`config.mk`:
```
export PLATFORM = asap7
export DESIGN_NAME = multicycle_ctrl_fsm
export DESIGN_NICKNAME = d
export VERILOG_FILES = /design/src/rtl/multicycle_ctrl_fsm.sv
export SDC_FILE = /design/constraint.sdc
export NUM_CORES = 1
export LEC_CHECK = 0
export ABC_AREA = 1
export CAP_MARGIN = 40
export CORE_MARGIN = 1.5
export CORE_UTILIZATION = 64
export CORNER = BC
export CTS_CLUSTER_SIZE = 28
export DETAILED_ROUTE_END_ITERATION = 16
export DONT_BUFFER_PORTS = 1
export PLACE_DENSITY = 0.81
export SLEW_MARGIN = 20
export SYNTH_ARGS = -nofsm -noshare
export SYNTH_HDL_FRONTEND = slang
export SYNTH_SLANG_ARGS = --single-unit
```
`constraint.sdc`:
```
# times in ps, capacitances in fF
create_clock -name clk -period 300 [get_ports clk]
set_input_delay 0 -clock clk [delete_from_list [all_inputs] [get_ports clk]]
set_output_delay 0 -clock clk [all_outputs]
set_load 2 [all_outputs]
```
`src/rtl/multicycle_ctrl_fsm.sv`:
```
// rtl/multicycle_ctrl_fsm.sv - multi-cycle IF/DEC/EXE/MEM/WB control unit for the MIPS core
module multicycle_ctrl_fsm #(
    parameter int MEM_LAT = 1
) (
    input  logic       clk,
    input  logic       rst,
    input  logic [5:0] opcode,
    input  logic       zero,
    output logic       pc_we,
    output logic [1:0] pc_sel,
    output logic       ir_we,
    output logic       mem_re,
    output logic       mem_we,
    output logic       iord,
    output logic       rf_we,
    output logic       rf_dst,
    output logic       rf_src,
    output logic       alu_src_b,
    output logic [1:0] alu_op,
    output logic       instr_done,
    output logic       illegal_op,
    output logic [2:0] state
);

    typedef enum logic [2:0] {
        S_IDLE = 3'd0,
        S_IF   = 3'd1,
        S_DEC  = 3'd2,
        S_EXE  = 3'd3,
        S_MEM  = 3'd4,
        S_WB   = 3'd5
    } state_t;

    localparam logic [5:0] OP_R    = 6'b000000;
    localparam logic [5:0] OP_LW   = 6'b100011;
    localparam logic [5:0] OP_SW   = 6'b101011;
    localparam logic [5:0] OP_ADDI = 6'b001000;
    localparam logic [5:0] OP_BEQ  = 6'b000100;
    localparam logic [5:0] OP_J    = 6'b000010;

    // Terminal count of the memory wait counter; IF and MEM last MEM_LAT cycles.
    localparam logic [3:0] LAST_CNT = 4'(MEM_LAT - 1);

    state_t     state_q;
    state_t     state_d;
    logic [3:0] cnt_q;
    logic [5:0] op_q;
    logic       cnt_last;
    logic       dec_legal;

    assign cnt_last = (cnt_q == LAST_CNT);

    // Opcodes that continue into EXE; j retires in DEC, anything else is illegal.
    assign dec_legal = (opcode == OP_R) || (opcode == OP_LW) || (opcode == OP_SW) ||
                       (opcode == OP_ADDI) || (opcode == OP_BEQ);

    // State register, memory wait counter (cleared on every state change) and opcode latch.
    always_ff @(posedge clk) begin
        if (rst) begin
            state_q <= S_IDLE;
            cnt_q   <= 4'd0;
            op_q    <= 6'd0;
        end else begin
            state_q <= state_d;
            if (state_d != state_q) begin
                cnt_q <= 4'd0;
            end else if (state_q == S_IF || state_q == S_MEM) begin
                cnt_q <= cnt_q + 4'd1;
            end
            if (state_q == S_DEC) begin
                op_q <= opcode;
            end
        end
    end

    // Next-state sequencing through the instruction phases.
    always_comb begin
        state_d = state_q;
        case (state_q)
            S_IDLE: state_d = S_IF;
            S_IF: begin
                if (cnt_last) state_d = S_DEC;
            end
            S_DEC: begin
                if (dec_legal) state_d = S_EXE;
                else           state_d = S_IF;
            end
            S_EXE: begin
                if (op_q == OP_LW || op_q == OP_SW)       state_d = S_MEM;
                else if (op_q == OP_R || op_q == OP_ADDI) state_d = S_WB;
                else                                      state_d = S_IF;
            end
            S_MEM: begin
                if (cnt_last) state_d = (op_q == OP_LW) ? S_WB : S_IF;
            end
            S_WB:    state_d = S_IF;
            default: state_d = S_IDLE;
        endcase
    end

    // Moore output decode; DEC looks at the freshly loaded IR, beq EXE passes zero to pc_we.
    always_comb begin
        pc_we      = 1'b0;
        pc_sel     = 2'b00;
        ir_we      = 1'b0;
        mem_re     = 1'b0;
        mem_we     = 1'b0;
        iord       = 1'b0;
        rf_we      = 1'b0;
        rf_dst     = 1'b0;
        rf_src     = 1'b0;
        alu_src_b  = 1'b0;
        alu_op     = 2'b00;
        instr_done = 1'b0;
        illegal_op = 1'b0;
        case (state_q)
            S_IF: begin
                mem_re = 1'b1;
                if (cnt_last) begin
                    ir_we = 1'b1;
                    pc_we = 1'b1;
                end
            end
            S_DEC: begin
                if (opcode == OP_J) begin
                    pc_we      = 1'b1;
                    pc_sel     = 2'b10;
                    instr_done = 1'b1;
                end else if (!dec_legal) begin
                    illegal_op = 1'b1;
                end
            end
            S_EXE: begin
                if (op_q == OP_R) begin
                    alu_op = 2'b10;
                end else if (op_q == OP_LW || op_q == OP_SW || op_q == OP_ADDI) begin
                    alu_src_b = 1'b1;
                end else if (op_q == OP_BEQ) begin
                    alu_op     = 2'b01;
                    pc_sel     = 2'b01;
                    pc_we      = zero;
                    instr_done = 1'b1;
                end
            end
            S_MEM: begin
                iord = 1'b1;
                if (op_q == OP_LW) begin
                    mem_re = 1'b1;
                end else if (cnt_last) begin
                    mem_we     = 1'b1;
                    instr_done = 1'b1;
                end
            end
            S_WB: begin
                rf_we      = 1'b1;
                rf_dst     = (op_q == OP_R);
                rf_src     = (op_q == OP_LW);
                instr_done = 1'b1;
            end
            default: ;
        endcase
        // A reset cycle must never leak a strobe, even mid-instruction.
        if (rst) begin
            pc_we      = 1'b0;
            pc_sel     = 2'b00;
            ir_we      = 1'b0;
            mem_re     = 1'b0;
            mem_we     = 1'b0;
            iord       = 1'b0;
            rf_we      = 1'b0;
            rf_dst     = 1'b0;
            rf_src     = 1'b0;
            alu_src_b  = 1'b0;
            alu_op     = 2'b00;
            instr_done = 1'b0;
            illegal_op = 1'b0;
        end
    end

    assign state = rst ? 3'd0 : state_q;

endmodule

```
== Yosys cells after proc, flatten, opt, wreduce, memory -nomap -nowiden ==
Cells that the tools add are included.

* Bits of input ports: 9
* Bits in registers: 13
* Logic and storage cells: 86

* Equality and inequality tests: 15
* Multiplexer cells: 53
* Add/subtract/negate cells: 1
* Reduce and logical (&&, ||, !) cells: 14

{| class="wikitable"
|+ Operators by type and width
! operator !! number
|-
| two-way mux 1 bit || 36
|-
| equality test 6 bit, second input constant || 4
|-
| two-way mux 3 bit || 6
|-
| one-hot mux 3 bit (5 select lines) || 1
|-
| equality test 6 x 3 -> 1 bit, second input constant || 2
|-
| equality test 6 x 4 -> 1 bit, second input constant || 2
|-
| logical NOT 6 bit || 2
|-
| two-way mux 2 bit || 6
|-
| logical OR 1 bit || 8
|-
| equality test 3 x 2 -> 1 bit, second input constant || 2
|-
| equality test 3 bit, second input constant || 2
|-
| equality test 6 x 2 -> 1 bit, second input constant || 1
|-
| adder 4 x 1 -> 4 bit, second input constant || 1
|-
| logical NOT 4 bit || 1
|-
| one-hot mux 1 bit (4 select lines) || 1
|-
| one-hot mux 2 bit (2 select lines) || 1
|-
| OR reduction 2 bit || 2
|-
| equality test 3 x 1 -> 1 bit, second input constant || 1
|-
| logical NOT 3 bit || 1
|-
| inequality test 3 bit || 1
|-
| one-hot mux 1 bit (3 select lines) || 1
|-
| one-hot mux 1 bit (2 select lines) || 1
|}

== Logic depth before layout (Yosys ltp) ==
Gate-level depths: netlist (run 1).

* Depth in word-level cells: 9
* Mapped depth: 7

== Least setup slack after synthesis (run 1) ==
Ideal clock, no wire load.

* Path type: flip-flop to flip-flop
* Start point: reg state_q[0]
* End point: reg cnt_q[0]
* Cell stages (with the launch flop): 7
* Setup time: 14.4 ps
* Setup slack: 140.1 ps
* Required time: 285.6 ps
* Arrival: 145.5 ps
* Path buffers: 0
* Cell sequence: DFFHQNx1 > AND2x2 > NAND2x2 > NOR2x2 > NOR2x2 > OAI21x1 > NOR3x1

* Longest elaborated chain between the ends: 5
* Elaborated cells on any way between the ends: 13

{| class="wikitable"
|+ Ends and longest elaborated chain
! what !! line !! source
|-
| start, declared || 44 || <nowiki>state_t state_q;</nowiki>
|-
| start signal, assigned || 64 || <nowiki>state_q <= state_d;</nowiki>
|-
| equality test 3 bit or logical NOT 3 bit (tied branches) || 79 || <nowiki>case (state_q)</nowiki>
|-
| OR reduction 2 bit (no source line) || - ||
|-
| one-hot mux 3 bit (5 select lines) || 79 ||
|-
| inequality test 3 bit || 65 || <nowiki>if (state_d != state_q) begin</nowiki>
|-
| OR reduction 2 bit (no source line) || - ||
|-
| end signal, assigned || 68 || <nowiki>cnt_q <= cnt_q + 4'd1;</nowiki>
|-
| end, declared || 46 || <nowiki>logic [3:0] cnt_q;</nowiki>
|}

Parallel ways exist; a longest one is shown, timed or not.
A chain may end at the register's enable or synchronous reset.

== Worst setup path in the final report (run 1) ==
* Start point: reg state_q[2]
* End point: out instr_done

* Longest elaborated chain between the ends: 3
* Elaborated cells on any way between the ends: 6

{| class="wikitable"
|+ Ends and longest elaborated chain
! what !! line !! source
|-
| equality test 3 bit or equality test 3 x 2 -> 1 bit (tied branches) || 116 || <nowiki>case (state_q)</nowiki>
|-
| one-hot mux 1 bit (4 select lines) * || 116 ||
|-
| two-way mux 1 bit * || 163 || <nowiki>if (rst) begin</nowiki>
|-
| end, declared || 20 || <nowiki>output logic instr_done,</nowiki>
|}

Every way passes the cells marked *; elsewhere a longest branch is shown, timed or not.

==> impl_metrics.toml, run 1 <==
[yosys]
netlist_top_cells_count = "NOR2x1, INVx1, DFFHQNx1, AOI21x1, NAND2x1"
yosysWarningCount = 1
synth_top_flop_cell = "DFFHQNx1"
ys_top_cells_by_area = "DFFHQNx1, NOR2x1, AOI21x1"
yosysSeqAreaShare_pct = 23.8
synthDistinctLibCells = 27
avgSynthCellArea_um2 = 0.118
synth-async-reset-ratio_pct = 0
syn-num-nets = 144
yosysTopAreaCell = "DFFHQNx1"
ys_seq_elements = 13
yosysMostFrequentCell = "NOR2x1"
yosysTopAreaCellShare_pct = 23.8
syn_inst = 135
syn_area_um2 = 15.9

[floorplanning]
rows = 18
die_area_um2 = 63.8
die_y_um = 7.99
boundaryPins = 27
start_util_pct = 66.0
coreArea_um2 = 24.1
die_w_um = 7.99

[pwr]
power.density_mw_per_mm2 = 9620
p_switching_mw = 0.0623
peakVddDrop_v = 0.00348
seqPwrFrac_pct = 43.4
p_comb_share_pct = 33.5
p_clk_share_pct = 23.1
leakage_nw = 11.3
switching_share_pct = 35.7
p_int_mw = 0.112
total_power_mw = 0.174

[routing]
drt_pass1_iterations = 2
via_per_inst = 6.30
drt-initial-drc-count = 26
finalWirelength_um = 310
drc = 0
wl_per_cell_um = 1.65
via_count = 1185
ant_nets = 0

[global_route]
grt-ovfl-total = 0
track_usage_pct = 6.25
grt_pass1_vias = 1192
grt_pass1_wl_um = 534
grt_max_degree = 13

[critical_path]
crit_path_max_fanout = 10
critPathKind = "flip-flop to output pin"
worstSetupEndpointType = "output pin"
crit_path_start_kind = "flip-flop"
required_ps = 300
worstPathArrival_ps = 190

[cts]
cts_resized = 0
cts.sinks = 13
cts_setup_buffers = 0
htreeDepth = 1
clk_pin_slew_ps = 19
clk_path_buf_depth = 2
cts_tree = "done"
cts_hold_buffers = 17
insertion_delay_ps = 31
cts_buffers = 3
clockRootBuffer = "BUFx2"

[sta]
hold_violations = 1
setup_violations = 0
fin_skew_ps = 2.20
timing.final.crit_share_pct = 63.5
finalSetupTns_ps = 0
worstMarginPinSlew_ps = 64.2
rsz0062_at_grt = "false"
clock.fmax_mhz = 5250
final_max_slew_viol_count = 0
hold_slack_ps = -0.588
period_needed_ps = 190
relSlewSlack_pct = 79.9

[status]
outcome = "complete, but fails checks"
violations = "negative hold slack"

[finish]
syn_to_final_growth_pct = 13.8
n_fill_cell = 143
nets = 162
drive_above_1_share_pct = 36.8
num_antenna_cells = 0

[placed_design]
port_buffers = 0
gp_congestion = 0.513
dp_hpwl_um = 246

[run]
drv_cap = 0

[min_path]
hold_class = "input port to flip-flop"
==> kinds of logic after synthesis <==
group	share of synthesized area, %
buffers and inverters	7.50
xor gates and xnor gates	3.11
AOI/OAI and AO/OA	21.4
and+or+nand+nor	44.2
DFF	23.8
==> critical path, stage by stage, from the launching register on <==
cell and delay (ps):
DFFHQNx1 63, AND3x4 39, INVx3 16, NOR2x1 17, NOR2x1 11, AOI21x1 11
==> worst paths after layout <==
kind,from,to,slack (ps),cells past startpoint
worst max-delay path,state_q[2],instr_done,110,5
worst min-delay path,rst,op_q[0],-0.6,4
worst max register to register,state_q[2],cnt_q[3],125,6
worst min register to register,op_q[0],op_q[0],40,1
==> cells in the final DEF, fill, tap and decap left out <==
cell type,count
AND4x1,3
AOI22x1,1
OAI21x1,4
AOI21x1,11
XOR2x2,2
DFFHQNx1,13
AND2x4,2
BUFx2,21
INVx1,14
AO21x1,4
AND3x1,8
AO32x1,1
NOR3x1,4
XOR2x1,1
AND3x4,1
NOR2x2,3
OA21x2,8
NOR2x1,19
NAND3x1,2
AND2x2,9
NAND2x1,11
NAND2x2,5
INVx3,2
OA211x2,2
INVx2,1
==> power by group through the flow <==
| stage | Sequential (mW) | Clock (mW) | Combinational (mW) |
|---|---|---|---|
| final | 0.0757 | 0.0403 | 0.0585 |
| after global routing | 0.0760 | 0.0413 | 0.0612 |
| after CTS | 0.0757 | 0.0393 | 0.0584 |
| after detailed placement | 0.0781 | 0 | 0.0522 |
| after global placement | 0.0780 | 0 | 0.0514 |
| after floorplan | 0.0773 | 0 | 0.0502 |
==> routing by layer <==
metal	wire [um]	track usage [%]	part of all wire (%)	vias to the layer above
M5	10	1.97	3.2	0
M1	-	-	-	473
M6	0	0	0	0
M4	37	2.69	12	12
M2	113	13.0	36	626
M3	147	12.6	47	74
M7	0	0	0	-
==> registers in the layout, indices dropped and copies added, names as in the netlist <==
| signal | flops |
|---|---|
| cnt_q | 4 |
| op_q | 6 |
| state_q | 3 |
==> per-stage QoR <==
stage | hold slack (ps) | setup slack (ps) | instance area [um2] | utilization [%] | cells
floorplan | 5.57 | 140 | 15.9 | - | 135
global placement | 5.85 | 131 | 16.6 | 68.8 | 167
detailed placement | 5.93 | 127 | 16.6 | 68.8 | 167
CTS | 0.145 | 111 | 18.1 | 75.1 | 188
global route | 0.397 | 102 | 18.1 | 75.1 | 188
finish | -0.588 | 110 | 18.1 | 75.1 | 188
==> cell type report <==
cell class / count / area, um2 / area share [%]
timing repair buffer: 17 / 1.24 / 6.83
sequential: 13 / 3.79 / 20.9
multi-input combinational: 101 / 10.9 / 60.4
tap: 36 / 1.05 / 5.79
inverter: 17 / 0.816 / 4.50
clock buffer: 4 / 0.292 / 1.61
Power figures use the tool's default switching activity.
==> run 2, diff against run 1 <==
--- a/config.mk
+++ b/config.mk
@@ -8,12 +8,12 @@
 export ABC_AREA = 1
 export CAP_MARGIN = 40
 export CORE_MARGIN = 1.5
-export CORE_UTILIZATION = 64
+export CORE_UTILIZATION = 56
 export CORNER = BC
 export CTS_CLUSTER_SIZE = 28
 export DETAILED_ROUTE_END_ITERATION = 16
 export DONT_BUFFER_PORTS = 1
-export PLACE_DENSITY = 0.81
+export PLACE_DENSITY = 0.76
 export SLEW_MARGIN = 20
 export SYNTH_ARGS = -nofsm -noshare
 export SYNTH_HDL_FRONTEND = slang
==> constraint.sdc (replaced) <==
# times in ps, capacitances in fF
create_clock -name clk -period 164 [get_ports clk]
set_input_delay 0 -clock clk [delete_from_list [all_inputs] [get_ports clk]]
set_output_delay 0 -clock clk [all_outputs]
set_load 2 [all_outputs]
==> run 2 against run 1 <==
The flow finishes with violations (negative setup slack). Via count grew 7.3%. Count of clock-buffer cells in the layout is the same. Total power increased by 100%. Clock power up 83%. Critical path depth up 1. Flip-flop and latch count did not move. Largest cell class unchanged. Highest routed layer unchanged.
==> impl_metrics.toml, run 2 (synthesis results as in run 1) <==
[sta]
period_needed_ps = 165
relSlewSlack_pct = 81.9
fin_ws_ps = -0.789
hold_violations = 0
finalSetupTns_ps = -0.789
fin_skew_ps = 2.61
rsz0062_at_grt = "true"
timing.final.crit_share_pct = 100
final_max_slew_viol_count = 0
clock.fmax_mhz = 6070
worstMarginPinSlew_ps = 57.8
setup_violations = 1

[critical_path]
worstPathArrival_ps = 165
crit_slowest_cell = "DFFHQNx1"
crit_top_cell = "NOR2x2"
crit_path_max_fanout = 4
crit_chain = "INVx3 > NOR2x2 > NAND2x2 > NOR2x2 > AND2x4 > BUFx6f"
required_ps = 164
worstSetupEndpointType = "output pin"
critPathKind = "flip-flop to output pin"
crit_path_start_kind = "flip-flop"
cp_slowest_stage_delay_ps = 48

[placed_design]
gp_congestion = 0.467
dp_slack_ps = -1.30
dp_hpwl_um = 255
port_buffers = 0

[cts]
cts.sinks = 13
insertion_delay_ps = 31
cts_buffers = 3
clockRootBuffer = "BUFx2"
htreeDepth = 1
cts_tree = "done"
clk_pin_slew_ps = 19
clk_path_buf_depth = 2

[finish]
num_antenna_cells = 0
reg_top3 = "op_q: 6 flops, cnt_q: 4 flops, state_q: 3 flops"
n_fill_cell = 115
nets = 186
regMostFlops = "op_q"
largest_reg_flops = 6
syn_to_final_growth_pct = 34.4
final_common_cell = "BUFx2"
seqCellArea_um2 = 3.81
drive_above_1_share_pct = 52.3
final_cell_mix = "BUFx2, BUFx3, NOR2x1"
multi_input_area_um2 = 11.8

[pwr]
peakVddDrop_v = 0.00868
leakage_nw = 15.3
power.density_mw_per_mm2 = 16300

[routing]
wl_per_cell_um = 1.66
drc = 0
ant_nets = 0
via_count = 1272
via_per_inst = 5.94
drt_pass1_iterations = 2
drt-initial-drc-count = 16
finalWirelength_um = 356

[run]
drv_cap = 0

[global_route]
grt-ovfl-total = 0
track_usage_pct = 6.27
grt_pass1_vias = 1266
grt_pass1_wl_um = 560
grt_max_degree = 12

[min_path]
hold_class = "input port to flip-flop"

[floorplanning]
coreArea_um2 = 27.1
die_y_um = 8.33
start_util_pct = 58.7
boundaryPins = 27
die_w_um = 8.33
rows = 19
die_area_um2 = 69.5

[status]
outcome = "complete, but fails checks"
violations = "negative setup slack"
[run 2: changes by cell type in the layout (fill, tap and decap cells not counted), sizes merged]
cell,delta
BUF,+24
[run 2: worst paths after layout]
check              from  endpoint  slack [ps]  depth (start not counted)
max          state_q[1]     ir_we        -0.8                          6
min           opcode[1]   op_q[1]           3                          5
max reg2reg  state_q[1]  cnt_q[2]         0.9                          7
min reg2reg    cnt_q[2]  cnt_q[2]          60                          3
[run 2: routing by layer]
metal | up-vias | GRT usage, % | wire length [um]
M7 | - | 0 | 0
M6 | 0 | 0 | 0
M5 | 0 | 2.30 | 14
M4 | 17 | 2.26 | 41
M3 | 83 | 13.1 | 182
M2 | 652 | 12.6 | 118
M1 | 520 | - | -
[run 2: timing repair]
item,4_1_cts,5_1_grt
hold endpoints to repair,12,1
setup buffers,6,4
pin swaps,2,14
resized for setup,13,10
hold buffers,19,1
setup endpoints to repair,10,13
[run 2: critical path, delay by kind of cell (launching register included)]
family	cells	cell delay, ps
DFF	1	48
and+or+nand+nor	4	57
buffers and inverters	2	27
[run 2: layout make-up]
cell class,count,area share (%)
clock buffers,4,1.36
inverters,17,4.15
multi-input cells,101,55.2
flip-flops and latches,13,17.8
well taps,38,5.17
repair buffers,41,16.3
[run 2: report_power, final]
group | internal, mW | switching, mW | total [mW]
registers | 0.129 | 0.00613 | 0.135
logic | 0.0629 | 0.0775 | 0.140
clock network | 0.0325 | 0.0413 | 0.0738
[run 2: stage by stage]
stage                     utilization [%]  instances  instance area, um2  power, mW  hold WS (ps)
after global placement               64.9        180                17.6      0.246          5.83
after global routing                 78.9        214                21.4      0.358          4.55
after CTS                            76.0        209                20.6      0.340         0.171
final                                78.9        214                21.4      0.349          2.78
after detailed placement             64.9        180                17.6      0.247          5.80
after floorplan                         -        135                15.9      0.233          5.57
==> run 3, diff against run 2 <==
--- a/config.mk
+++ b/config.mk
@@ -8,12 +8,12 @@
 export ABC_AREA = 1
 export CAP_MARGIN = 40
 export CORE_MARGIN = 1.5
-export CORE_UTILIZATION = 56
+export CORE_UTILIZATION = 64
 export CORNER = BC
 export CTS_CLUSTER_SIZE = 28
 export DETAILED_ROUTE_END_ITERATION = 16
 export DONT_BUFFER_PORTS = 1
-export PLACE_DENSITY = 0.76
+export PLACE_DENSITY = 0.81
 export SLEW_MARGIN = 20
 export SYNTH_ARGS = -nofsm -noshare
 export SYNTH_HDL_FRONTEND = slang
==> constraint.sdc (replaced) <==
# times in ps, capacitances in fF
create_clock -name clk -period 200 [get_ports clk]
set_input_delay 0 -clock clk [delete_from_list [all_inputs] [get_ports clk]]
set_output_delay 0 -clock clk [all_outputs]
set_load 2 [all_outputs]
==> run 3 against run 2 <==
The flow finishes with violations (negative hold slack). Core utilization shrank 3.1 points. Worst hold slack worse by 2.8 ps. Final cell count fell by 11%.
==> impl_metrics.toml, run 3 (synthesis results as in run 1) <==
[floorplanning]
die_w_um = 7.99
die_area_um2 = 63.8
start_util_pct = 66.0
boundaryPins = 27
die_y_um = 7.99
rows = 18
coreArea_um2 = 24.1

[routing]
finalWirelength_um = 299
m3_length_um = 136
via_per_inst = 6.28
wl_per_cell_um = 1.57
drt_pass1_iterations = 2
wl_m4_um = 36
via_count = 1193
wl_m2_um = 116
drc = 0
drt-initial-drc-count = 19
ant_nets = 0

[global_route]
grt_pass1_vias = 1114
track_usage_pct = 5.83
grt-ovfl-total = 0
grt_pass1_wl_um = 505
grt_max_degree = 13

[finish]
regMostFlops = "op_q"
largest_reg_flops = 6
syn_to_final_growth_pct = 14.8
final_common_cell = "BUFx2"
nets = 164
final_cell_mix = "BUFx2, NOR2x1, INVx1"
reg_top3 = "op_q: 6 flops, cnt_q: 4 flops, state_q: 3 flops"
drive_above_1_share_pct = 37.7
num_antenna_cells = 0

[critical_path]
rrSetupSlack_ps = 32
worstSetupEndpointType = "output pin"
worstPathArrival_ps = 184
reg2regPathDepth = 7
rr_startpoint = "state_q[1]"
crit_path_max_fanout = 10
crit_path_start_kind = "flip-flop"
critPathKind = "flip-flop to output pin"
required_ps = 200
critical_path.reg2reg.endpoint = "cnt_q[3]"

[pwr]
p_switching_mw = 0.0925
p_comb_share_pct = 33.8
total_power_mw = 0.261
seqPwrFrac_pct = 43.3
leakage_nw = 11.5
peakVddDrop_v = 0.00644
p_int_mw = 0.169
p_clk_share_pct = 22.9
switching_share_pct = 35.4
power.density_mw_per_mm2 = 14300

[cts]
cts.sinks = 13
cts_tree = "done"
cts_setup_buffers = 0
htreeDepth = 1
clk_path_buf_depth = 2
cts_buffers = 3
clockRootBuffer = "BUFx2"
clk_pin_slew_ps = 18
insertion_delay_ps = 31

[placed_design]
gp_congestion = 0.515
port_buffers = 0
dp_hpwl_um = 245

[status]
outcome = "complete, but fails checks"
violations = "negative hold slack"

[min_path]
holdPathStages = 4
min_from = "opcode[2]"
min_delay_worst_endpoint = "state_q[1]"
hold_class = "input port to flip-flop"

[sta]
fin_skew_ps = 2.08
setup_violations = 0
final_max_slew_viol_count = 0
finalSetupTns_ps = 0
period_needed_ps = 184
rsz0062_at_grt = "false"
relSlewSlack_pct = 80.5
hold_violations = 1
hold_slack_ps = -0.0419
clock.fmax_mhz = 5440
timing.final.crit_share_pct = 91.9
worstMarginPinSlew_ps = 62.5

[run]
drv_cap = 0
-- run 3: cell type report --
class	instances	area, um2
Sequential cell	13	3.79
Clock buffer	4	0.292
Tap cell	36	1.05
Multi-Input combinational cell	101	10.9
Timing Repair Buffer	19	1.40
Inverter	17	0.816
Fill cell	136	5.85
-- run 3: power by group through the flow --
| stage | logic (mW) | registers [mW] | clock network (mW) |
|---|---|---|---|
| 2_1_floorplan | 0.0753 | 0.116 | 0 |
| 3_3_place_gp | 0.0774 | 0.117 | 0 |
| 3_5_place_dp | 0.0784 | 0.117 | 0 |
| 4_1_cts | 0.0875 | 0.113 | 0.0590 |
| 5_1_grt | 0.0919 | 0.114 | 0.0623 |
| 6_report | 0.0882 | 0.113 | 0.0598 |
-- run 3: worst max path at each step --
stage / from / endpoint / slack (ps) / depth (start not counted)
3_5_place_dp: state_q[1] / cnt_q[1] / 30 / 7
6_report: state_q[1] / pc_we / 16 / 6
3_3_place_gp: state_q[1] / cnt_q[1] / 33 / 7
4_1_cts: state_q[1] / instr_done / 17 / 6
2_1_floorplan: state_q[0] / cnt_q[0] / 40 / 6
5_1_grt: state_q[1] / instr_done / 9 / 6
-- run 3: stage by stage --
step / worst slack, ps / cell area (um2) / utilization (%) / cells
after floorplan: 40.1 / 15.9 / - / 135
after global placement: 33.0 / 16.7 / 69.1 / 168
after detailed placement: 29.8 / 16.7 / 69.1 / 168
after CTS: 17.3 / 18.2 / 75.5 / 189
after global routing: 9.08 / 18.3 / 75.8 / 190
final: 16.3 / 18.3 / 75.8 / 190
-- run 3: what timing repair did --
action                     CTS  global route
hold endpoints to repair    13             1
setup endpoints to repair    0             0
hold buffers                17             1
gates resized for setup      0             0
-- run 3: critical path, cell delays in order, from the launching register on --
cell      delay [ps]
DFFHQNx1          53
INVx3             15
AND3x4            27
INVx3             15
NOR2x1            16
NOR2x1            10
AOI21x1           14
-- run 3: per-layer routing --
metal	share of wire [%]	up-vias	track usage [%]
M1	-	476	-
M2	39	635	12.9
M3	45	67	10.8
M4	12	15	3.06
M5	3.0	0	1.65
M6	0	0	0
M7	0	-	0
